## config.mk

```make
export PLATFORM = asap7
export DESIGN_NAME = mem_arbiter_flat
export DESIGN_NICKNAME = d
export VERILOG_FILES = /design/src/rtl/mem_arbiter_if.sv /design/src/rtl/mem_arbiter.sv /design/src/flat_wrapper.sv
export SDC_FILE = /design/constraint.sdc
export NUM_CORES = 1
export LEC_CHECK = 0
export BUFFER_PORTS_ARGS = -buffer_cell BUFx2_ASAP7_75t_R
export CAP_MARGIN = 20
export CORE_ASPECT_RATIO = 1.1
export CORE_UTILIZATION = 40
export CORNER = BC
export CTS_CLUSTER_DIAMETER = 50
export DETAILED_ROUTE_END_ITERATION = 6
export GPL_ROUTABILITY_DRIVEN = 0
export PLACE_DENSITY_LB_ADDON = 0.08
export SLEW_MARGIN = 25
export SYNTH_ARGS = -nofsm -noshare
export SYNTH_HDL_FRONTEND = slang
export SYNTH_SLANG_ARGS = --single-unit
```

## constraint.sdc

```tcl
# times in ps, capacitances in fF
create_clock -name clock -period 480 [get_ports clock]
set_input_delay 96 -clock clock [delete_from_list [all_inputs] [get_ports clock]]
set_output_delay 96 -clock clock [all_outputs]
set_load 5 [all_outputs]
```

## src/rtl/mem_arbiter_if.sv

```systemverilog
// Bus bundle between the instruction/data requesters, the arbiter and the shared memory port.
// slave is the arbiter's view; master is the view of the surrounding requesters and memory.
interface mem_arbiter_if;
  logic        instr_req_ip;
  logic [31:0] instr_addr_ip;
  logic        instr_gnt_op;
  logic        instr_rvalid_op;

  logic        data_req_ip;
  logic        data_we_ip;
  logic [3:0]  data_be_ip;
  logic [31:0] data_addr_ip;
  logic [31:0] data_wdata_ip;
  logic        data_gnt_op;
  logic        data_rvalid_op;

  logic        mem_req_op;
  logic        mem_we_op;
  logic [3:0]  mem_be_op;
  logic [31:0] mem_addr_op;
  logic [31:0] mem_wdata_op;
  logic        mem_gnt_ip;
  logic        mem_rvalid_ip;
  logic [31:0] mem_rdata_ip;

  logic [31:0] rdata_op;
  logic        timeout_err_op;

  modport slave (
    input  instr_req_ip, instr_addr_ip,
    output instr_gnt_op, instr_rvalid_op,
    input  data_req_ip, data_we_ip, data_be_ip, data_addr_ip, data_wdata_ip,
    output data_gnt_op, data_rvalid_op,
    output mem_req_op, mem_we_op, mem_be_op, mem_addr_op, mem_wdata_op,
    input  mem_gnt_ip, mem_rvalid_ip, mem_rdata_ip,
    output rdata_op, timeout_err_op
  );

  modport master (
    output instr_req_ip, instr_addr_ip,
    input  instr_gnt_op, instr_rvalid_op,
    output data_req_ip, data_we_ip, data_be_ip, data_addr_ip, data_wdata_ip,
    input  data_gnt_op, data_rvalid_op,
    input  mem_req_op, mem_we_op, mem_be_op, mem_addr_op, mem_wdata_op,
    output mem_gnt_ip, mem_rvalid_ip, mem_rdata_ip,
    input  rdata_op, timeout_err_op
  );
endinterface

```

## src/rtl/mem_arbiter.sv

```systemverilog
// Round-robin arbiter sharing one memory port between an instruction fetch and a load/store
// requester, with a single outstanding transaction and a response timeout.
module mem_arbiter #(
  parameter int unsigned TIMEOUT_CYCLES = 255
) (
  input  logic         clock,
  input  logic         reset,
  mem_arbiter_if.slave bus
);
  localparam int unsigned CNT_W = 8;
  localparam logic [CNT_W-1:0] TIMEOUT_VAL = CNT_W'(TIMEOUT_CYCLES);
  localparam logic [CNT_W-1:0] TIMEOUT_PRE = CNT_W'(TIMEOUT_CYCLES - 1);
  localparam logic OWNER_INSTR = 1'b0;
  localparam logic OWNER_DATA  = 1'b1;

  typedef enum logic [1:0] {IDLE, REQ, RESP} state_e;

  state_e           state_q, state_d;
  logic             owner_q, last_owner_q;
  logic [CNT_W-1:0] cnt_q;
  logic             any_req, pick_data, arb_en, win, timeout_hit, resp_fire;

  // Round-robin choice: a lone requester wins, contention goes to the one that did not win last.
  always_comb begin : arbitration
    any_req     = bus.instr_req_ip | bus.data_req_ip;
    pick_data   = bus.data_req_ip & (~bus.instr_req_ip | (last_owner_q == OWNER_INSTR));
    arb_en      = (state_q == IDLE) | ((state_q == RESP) & bus.mem_rvalid_ip);
    win         = arb_en & any_req;
    timeout_hit = (state_q == RESP) & ~bus.mem_rvalid_ip & (cnt_q == TIMEOUT_VAL);
  end

  always_ff @(posedge clock) begin : state_reg
    if (reset) state_q <= IDLE;
    else       state_q <= state_d;
  end

  always_comb begin : next_state
    state_d = state_q;
    case (state_q)
      IDLE: if (any_req) state_d = REQ;
      REQ:  if (bus.mem_gnt_ip) state_d = RESP;
      RESP: begin
        if (bus.mem_rvalid_ip) state_d = any_req ? REQ : IDLE;
        else if (timeout_hit)  state_d = IDLE;
      end
      default: state_d = IDLE;
    endcase
  end

  // A timed-out response still completes toward the owner so it never stalls forever.
  always_comb begin : outputs
    bus.instr_gnt_op    = 1'b0;
    bus.data_gnt_op     = 1'b0;
    bus.instr_rvalid_op = 1'b0;
    bus.data_rvalid_op  = 1'b0;
    bus.rdata_op        = bus.mem_rdata_ip;
    resp_fire           = (state_q == RESP) & (bus.mem_rvalid_ip | timeout_hit);
    if ((state_q == REQ) & bus.mem_gnt_ip & bus.mem_req_op) begin
      bus.instr_gnt_op = (owner_q == OWNER_INSTR);
      bus.data_gnt_op  = (owner_q == OWNER_DATA);
    end
    if (resp_fire) begin
      bus.instr_rvalid_op = (owner_q == OWNER_INSTR);
      bus.data_rvalid_op  = (owner_q == OWNER_DATA);
    end
  end

  always_ff @(posedge clock) begin : datapath
    if (reset) begin
      bus.mem_req_op     <= 1'b0;
      bus.mem_we_op      <= 1'b0;
      bus.mem_be_op      <= 4'h0;
      bus.mem_addr_op    <= 32'h0;
      bus.mem_wdata_op   <= 32'h0;
      bus.timeout_err_op <= 1'b0;
      owner_q            <= OWNER_INSTR;
      last_owner_q       <= OWNER_DATA;
      cnt_q              <= '0;
    end else begin
      bus.mem_req_op <= (state_d == REQ);
      if (win) begin
        owner_q      <= pick_data;
        last_owner_q <= pick_data;
        if (pick_data) begin
          bus.mem_we_op    <= bus.data_we_ip;
          bus.mem_be_op    <= bus.data_be_ip;
          bus.mem_addr_op  <= bus.data_addr_ip;
          bus.mem_wdata_op <= bus.data_wdata_ip;
        end else begin
          bus.mem_we_op    <= 1'b0;
          bus.mem_be_op    <= 4'hF;
          bus.mem_addr_op  <= bus.instr_addr_ip;
          bus.mem_wdata_op <= 32'h0;
        end
      end
      // Counter saturates at the limit; the flag is raised as the limit is reached.
      if ((state_q == REQ) & bus.mem_gnt_ip)
        cnt_q <= '0;
      else if ((state_q == RESP) & ~bus.mem_rvalid_ip & (cnt_q != TIMEOUT_VAL))
        cnt_q <= cnt_q + CNT_W'(1);
      if ((state_q == RESP) & ~bus.mem_rvalid_ip & (cnt_q == TIMEOUT_PRE))
        bus.timeout_err_op <= 1'b1;
    end
  end
endmodule

```

## src/flat_wrapper.sv

```systemverilog
// flat-port wrapper written by rule: the top's interface ports become plain ports
module mem_arbiter_flat 
#(
  parameter int unsigned TIMEOUT_CYCLES = 255
)
  (clock, reset, bus_instr_req_ip, bus_instr_addr_ip, bus_instr_gnt_op, bus_instr_rvalid_op, bus_data_req_ip, bus_data_we_ip, bus_data_be_ip, bus_data_addr_ip, bus_data_wdata_ip, bus_data_gnt_op, bus_data_rvalid_op, bus_mem_req_op, bus_mem_we_op, bus_mem_be_op, bus_mem_addr_op, bus_mem_wdata_op, bus_mem_gnt_ip, bus_mem_rvalid_ip, bus_mem_rdata_ip, bus_rdata_op, bus_timeout_err_op);
  mem_arbiter_if bus_i ();
  input  logic clock;
  input  logic reset;
  input wire logic [$bits(bus_i.instr_req_ip)-1:0] bus_instr_req_ip;
  input wire logic [$bits(bus_i.instr_addr_ip)-1:0] bus_instr_addr_ip;
  output wire logic [$bits(bus_i.instr_gnt_op)-1:0] bus_instr_gnt_op;
  output wire logic [$bits(bus_i.instr_rvalid_op)-1:0] bus_instr_rvalid_op;
  input wire logic [$bits(bus_i.data_req_ip)-1:0] bus_data_req_ip;
  input wire logic [$bits(bus_i.data_we_ip)-1:0] bus_data_we_ip;
  input wire logic [$bits(bus_i.data_be_ip)-1:0] bus_data_be_ip;
  input wire logic [$bits(bus_i.data_addr_ip)-1:0] bus_data_addr_ip;
  input wire logic [$bits(bus_i.data_wdata_ip)-1:0] bus_data_wdata_ip;
  output wire logic [$bits(bus_i.data_gnt_op)-1:0] bus_data_gnt_op;
  output wire logic [$bits(bus_i.data_rvalid_op)-1:0] bus_data_rvalid_op;
  output wire logic [$bits(bus_i.mem_req_op)-1:0] bus_mem_req_op;
  output wire logic [$bits(bus_i.mem_we_op)-1:0] bus_mem_we_op;
  output wire logic [$bits(bus_i.mem_be_op)-1:0] bus_mem_be_op;
  output wire logic [$bits(bus_i.mem_addr_op)-1:0] bus_mem_addr_op;
  output wire logic [$bits(bus_i.mem_wdata_op)-1:0] bus_mem_wdata_op;
  input wire logic [$bits(bus_i.mem_gnt_ip)-1:0] bus_mem_gnt_ip;
  input wire logic [$bits(bus_i.mem_rvalid_ip)-1:0] bus_mem_rvalid_ip;
  input wire logic [$bits(bus_i.mem_rdata_ip)-1:0] bus_mem_rdata_ip;
  output wire logic [$bits(bus_i.rdata_op)-1:0] bus_rdata_op;
  output wire logic [$bits(bus_i.timeout_err_op)-1:0] bus_timeout_err_op;
  assign bus_i.instr_req_ip = bus_instr_req_ip;
  assign bus_i.instr_addr_ip = bus_instr_addr_ip;
  assign bus_instr_gnt_op = bus_i.instr_gnt_op;
  assign bus_instr_rvalid_op = bus_i.instr_rvalid_op;
  assign bus_i.data_req_ip = bus_data_req_ip;
  assign bus_i.data_we_ip = bus_data_we_ip;
  assign bus_i.data_be_ip = bus_data_be_ip;
  assign bus_i.data_addr_ip = bus_data_addr_ip;
  assign bus_i.data_wdata_ip = bus_data_wdata_ip;
  assign bus_data_gnt_op = bus_i.data_gnt_op;
  assign bus_data_rvalid_op = bus_i.data_rvalid_op;
  assign bus_mem_req_op = bus_i.mem_req_op;
  assign bus_mem_we_op = bus_i.mem_we_op;
  assign bus_mem_be_op = bus_i.mem_be_op;
  assign bus_mem_addr_op = bus_i.mem_addr_op;
  assign bus_mem_wdata_op = bus_i.mem_wdata_op;
  assign bus_i.mem_gnt_ip = bus_mem_gnt_ip;
  assign bus_i.mem_rvalid_ip = bus_mem_rvalid_ip;
  assign bus_i.mem_rdata_ip = bus_mem_rdata_ip;
  assign bus_rdata_op = bus_i.rdata_op;
  assign bus_timeout_err_op = bus_i.timeout_err_op;
  mem_arbiter #(.TIMEOUT_CYCLES(TIMEOUT_CYCLES)) u_core (.clock(clock), .reset(reset), .bus(bus_i));
endmodule
```

==> metrics.txt, run 1 <==
Max Freq=3400 MHz; reg-to-reg startpoint=u_core.state_q[0]$_SDFF_PP0_; post-CTS setup buffer count=0; hold crit path type=reg -> reg; DR WL M3=563 um; wire length on M2=520 um; cell area after synthesis=57.5 um2; share of layout cells above drive strength 1=53.0%; synth unique cells=21; via count=4,422; Lkg Pwr=40.3 nW; top post-synthesis cells by area=DFFHQNx1, AND2x2, AO221x1; status=complete, no violations; Seq/Total Area, Yosys=41.6%; kind of end point of the critical path=output port; Yosys top cell by area=DFFHQNx1; Worst-path clk slew=20 ps; Filler Cell Count=800; combinational share of power=25.3%; Die Y=14.6 um; Syn Nets=596; PwrDens=9130 mW/mm2; Die W=13.4 um; post-route ant nets=0; Worst R2R Setup Slack=252 ps; Max VDD drop=2.44 mV; CP Data Arrival Time=198 ps; Clock Latency Late Sink=48 ps; warning count from the yosys run=1; drt drc=0; WL/cell=2.00 um; CTS Buffer Depth=2; critical path peak fanout=5; Register Area=23.9 um2; R2R depth=5; max_slew headroom=53.1%; P_int=0.451 mW; drt via density=6.47; synthesized instance count=457; root buffer cell=BUFx4; Std-Cell Rows=46; number of synthesized register bits=82; WL final=1370 um; worst setup path class=reg -> out; Ant. Diodes=0; WHS Endpoint=u_core.bus.timeout_err_op$_SDFFE_PP0P_; Critical Path RT=384 ps; Post-synth ARST share=0%; Setup TNS=0 ps; # resized after CTS=0; worst slack, placed=166 ps; Fin Clk Skew=3.07 ps; Top Metal Used=M6; global route total overflow=0; number of global-route vias before repair=4,319; io pins=246; Core Region=142 um2; WHS Path Cells=1; port bufs=181; hold buffer count at cts=0; hpwl dp=988 um; Overall Global Routing Usage=8.50%; first-pass GRT wire length=2090 um; Net Sw Frac=29.9%; post-synth top area share=41.6%; setup ws final=186 ps; H-Tree Depth=3; Layout area overhead=22.4%; Final Slew Violations=0; CTS tree=built; Final Hold Fails=0; worst slew pin tran=150 ps; unrepaired setup endpoints after global routing=false; Main synth FF type=DFFHQNx1; Critical Path Source Type=register; clock network power share=29.4%; Iter 0 DRT Violations=75; clk sinks=82; M4 wire length=134 um; multi-input logic area=24.6 um2; maxcap violations=0; Initial Util=40.7%; Final nets=725; largest net degree at the start of global routing=45; Worst R2R End=u_core.bus.mem_addr_op[18]$_SDFFE_PP0P_; final worst-path cycle share=61.3%; Die Footprint=196 um2; hold path start=u_core.bus.timeout_err_op$_SDFFE_PP0P_; cts bufs inserted=9; count of final setup violators=0; Psw=0.192 mW; minimum clock period=294 ps; syn_area_per_cell=0.126 um2; 1st-pass router iterations=3; Reg power frac=45.2%
-- Yosys cell counts, drive strengths merged, types with 5 or more instances --
library cell and number:
DFFHQN 82, OR3 5, AO221 36, INV 89, AND2 70, AO22 33, OA211 37, AND3 6
BUF 65
-- metal layers --
layer,global-route usage (%),up-vias
M1,-,1766
M2,18.3,2188
M3,14.5,279
M7,0,-
M6,0.664,0
M5,5.64,32
M4,3.39,157
-- power groups by stage --
stage	clock (mW)	combinational, mW	sequential, mW
floorplan	0	0.137	0.299
global placement	0	0.164	0.301
detailed placement	0	0.163	0.301
CTS	0.193	0.164	0.291
global route	0.201	0.170	0.292
finish	0.189	0.163	0.291
-- state kept, by name (all words and copies together) (netlist names) --
signal,flops
u_core.state_q,2
u_core.bus.timeout_err_op,1
u_core.bus.mem_we_op,1
u_core.owner_q,1
u_core.bus.mem_be_op,4
u_core.cnt_q,8
u_core.bus.mem_addr_op,32
u_core.last_owner_q,1
u_core.bus.mem_wdata_op,32
-- cells by family (layout without fill, tap and decap cells) --
| kind of cell | count (synthesis) | after routing | share of synthesized area, % |
|---|---|---|---|
| AOI/OAI and AO/OA | 123 | 123 | 27.4 |
| buffers and inverters | 154 | 288 | 15.8 |
| DFF | 82 | 82 | 41.6 |
| and+or+nand+nor | 98 | 98 | 15.3 |
-- metrics by stage --
step	total power [mW]	hold slack [ps]	utilization [%]	area [um2]	std cells
after floorplan	0.437	35.3	-	57.5	457
after global placement	0.464	37.8	48.4	68.5	667
after detailed placement	0.464	38.1	48.4	68.5	667
after CTS	0.648	38.2	49.8	70.5	683
after global routing	0.663	38.5	49.8	70.5	683
final	0.643	37.2	49.8	70.5	683
-- cell usage in the layout (no fill, tap or decap) --
| cell type | n |
|---|---|
| AOI221x1 | 1 |
| BUFx6f | 1 |
| OR3x1 | 5 |
| OA21x2 | 4 |
| AND4x1 | 1 |
| NOR2x1 | 4 |
| OAI21x1 | 4 |
| NAND2x1 | 4 |
| OA211x2 | 37 |
| AO22x1 | 33 |
| AO221x1 | 36 |
| NOR3x1 | 2 |
| OR4x1 | 3 |
| BUFx3 | 1 |
| OR2x2 | 3 |
| AO21x1 | 4 |
| BUFx12 | 1 |
| AOI21x1 | 4 |
| INVx1 | 89 |
| BUFx2 | 181 |
| BUFx24 | 1 |
| INVx3 | 4 |
| AND2x2 | 70 |
| INVx5 | 1 |
| AND3x1 | 6 |
| BUFx4 | 9 |
| DFFHQNx1 | 82 |
-- cell type report --
| class | count | area share (%) |
|---|---|---|
| inverters | 89 | 5.52 |
| multi-input cells | 221 | 34.9 |
| well taps | 92 | 3.81 |
| repair buffers | 183 | 19.1 |
| flip-flops and latches | 82 | 33.9 |
| clock inverters | 5 | 0.559 |
| clock buffers | 11 | 2.26 |
-- worst max path at each step --
stage,start,endpoint,slack [ps]
2_1_floorplan,bus_mem_gnt_ip,bus_data_gnt_op,238
3_3_place_gp,bus_data_req_ip,u_core.bus.mem_addr_op[21]$_SDFFE_PP0P_,166
3_5_place_dp,bus_data_req_ip,u_core.bus.mem_wdata_op[21]$_SDFFE_PP0P_,166
4_1_cts,u_core.cnt_q[2]$_SDFFE_PP0P_,bus_data_rvalid_op,184
5_1_grt,u_core.cnt_q[2]$_SDFFE_PP0P_,bus_data_rvalid_op,178
6_report,u_core.cnt_q[2]$_SDFFE_PP0P_,bus_data_rvalid_op,186
-- critical path: stages, from the launching register on --
cell      delay, ps
DFFHQNx1         50
OR4x1            36
NOR2x1           20
OA211x2          24
BUFx2            20
Power figures use the tool's default switching activity.
==> run 2: changes to the inputs <==
- clock period: 480 -> 290 ps (I/O delays scaled with it)
==> metrics.txt, run 2 (synthesis results as in run 1) <==
count of final setup violators=0; Clock Latency Late Sink=48 ps; post-route ant nets=0; share of layout cells above drive strength 1=53.4%; WL/cell=1.96 um; drt via density=6.57; unrepaired setup endpoints after global routing=false; io pins=246; Register Area=23.9 um2; hpwl dp=1000 um; setup ws final=35.0 ps; minimum clock period=255 ps; CP Data Arrival Time=197 ps; max_slew headroom=71.2%; Hold WS=25.7 ps; via count=4,530; clk sinks=82; first-pass GRT wire length=2090 um; Filler Cell Count=811; placed cell count=673; Placement Cell Area=69.0 um2; post-CTS setup buffer count=0; Max Freq=3920 MHz; fin cells=689; worst slack, placed=78.5 ps; Initial Util=40.7%; CTS tree=built; cts bufs inserted=9; Max VDD drop=3.94 mV; Final Hold Fails=0; Ant. Diodes=0; drt drc=0; Final Slew Violations=0; global route total overflow=0; worst setup path class=reg -> out; most frequent cells in the layout=BUFx2, INVx1, DFFHQNx1; Overall Global Routing Usage=8.42%; most common cell after layout, fill and taps aside=BUFx2; Std-Cell Rows=46; Worst-path clk slew=19 ps; worst slew pin tran=92.1 ps; registers with the most flip-flops=u_core.bus.mem_addr_op (32), u_core.bus.mem_wdata_op (32), u_core.cnt_q (8); 1st-pass router iterations=4; Core Util, Final=50.2%; H-Tree Depth=3; final worst-path cycle share=87.9%; multi-input logic area=24.6 um2; maxcap violations=0; hold crit path type=in -> reg; largest net degree at the start of global routing=47; Lkg Pwr=40.7 nW; critical path peak fanout=5; Pwr Total=1.06 mW; Final nets=731; hold buffer count at cts=0; kind of end point of the critical path=output port; Die Y=14.6 um; WL final=1350 um; Critical Path RT=232 ps; Setup TNS=0 ps; Die Footprint=196 um2; Fin Clk Skew=2.82 ps; CTS Buffer Depth=2; PwrDens=15,000 mW/mm2; Critical Path Source Type=register; # resized after CTS=0; Iter 0 DRT Violations=145; root buffer cell=BUFx4; port bufs=181; post-route cell area=71.0 um2; status=complete, no violations; Layout area overhead=23.4%; number of global-route vias before repair=4,437; Die W=13.4 um; Core Region=142 um2
## run 2: cell types whose count changed in the layout (fill, tap and decap cells not counted), sizes merged
| cell | delta |
|---|---|
| BUF | +9 |
| INV | -3 |
## run 2: final cells by class
| type | count | share of cell area, % |
|---|---|---|
| sequential | 82 | 33.7 |
| tap | 92 | 3.78 |
| clock inverter | 2 | 0.246 |
| inverter | 89 | 5.48 |
| clock buffer | 14 | 2.55 |
| timing repair buffer | 189 | 19.7 |
| multi-input combinational | 221 | 34.6 |
## run 2: final timing paths
path	from	to	slack [ps]	cells past startpoint
worst max register to register	u_core.state_q[0]$_SDFF_PP0_	u_core.bus.mem_wdata_op[2]$_SDFFE_PP0P_	97	4
worst max-delay path	u_core.cnt_q[2]$_SDFFE_PP0P_	bus_data_rvalid_op	35	4
worst min register to register	u_core.bus.timeout_err_op$_SDFFE_PP0P_	u_core.bus.timeout_err_op$_SDFFE_PP0P_	37	1
worst min-delay path	reset	u_core.bus.timeout_err_op$_SDFFE_PP0P_	26	2
## run 2: critical path: stages (launching register included)
cell      delay, ps
DFFHQNx1         49
OR4x1            36
NOR2x1           19
OA211x2          24
BUFx2            19
## run 2: power by group
part | total, mW | switching, mW | internal (mW)
sequential | 0.482 | 0.0116 | 0.470
combinational | 0.271 | 0.146 | 0.125
clock | 0.312 | 0.151 | 0.161
## run 2: layer usage
layer | track usage (%) | routed length, um | up-vias
M7 | 0 | 0 | -
M6 | 0.664 | 7 | 0
M5 | 5.49 | 142 | 30
M4 | 3.64 | 152 | 153
M3 | 15.1 | 568 | 302
M2 | 17.1 | 482 | 2267
M1 | - | - | 1778
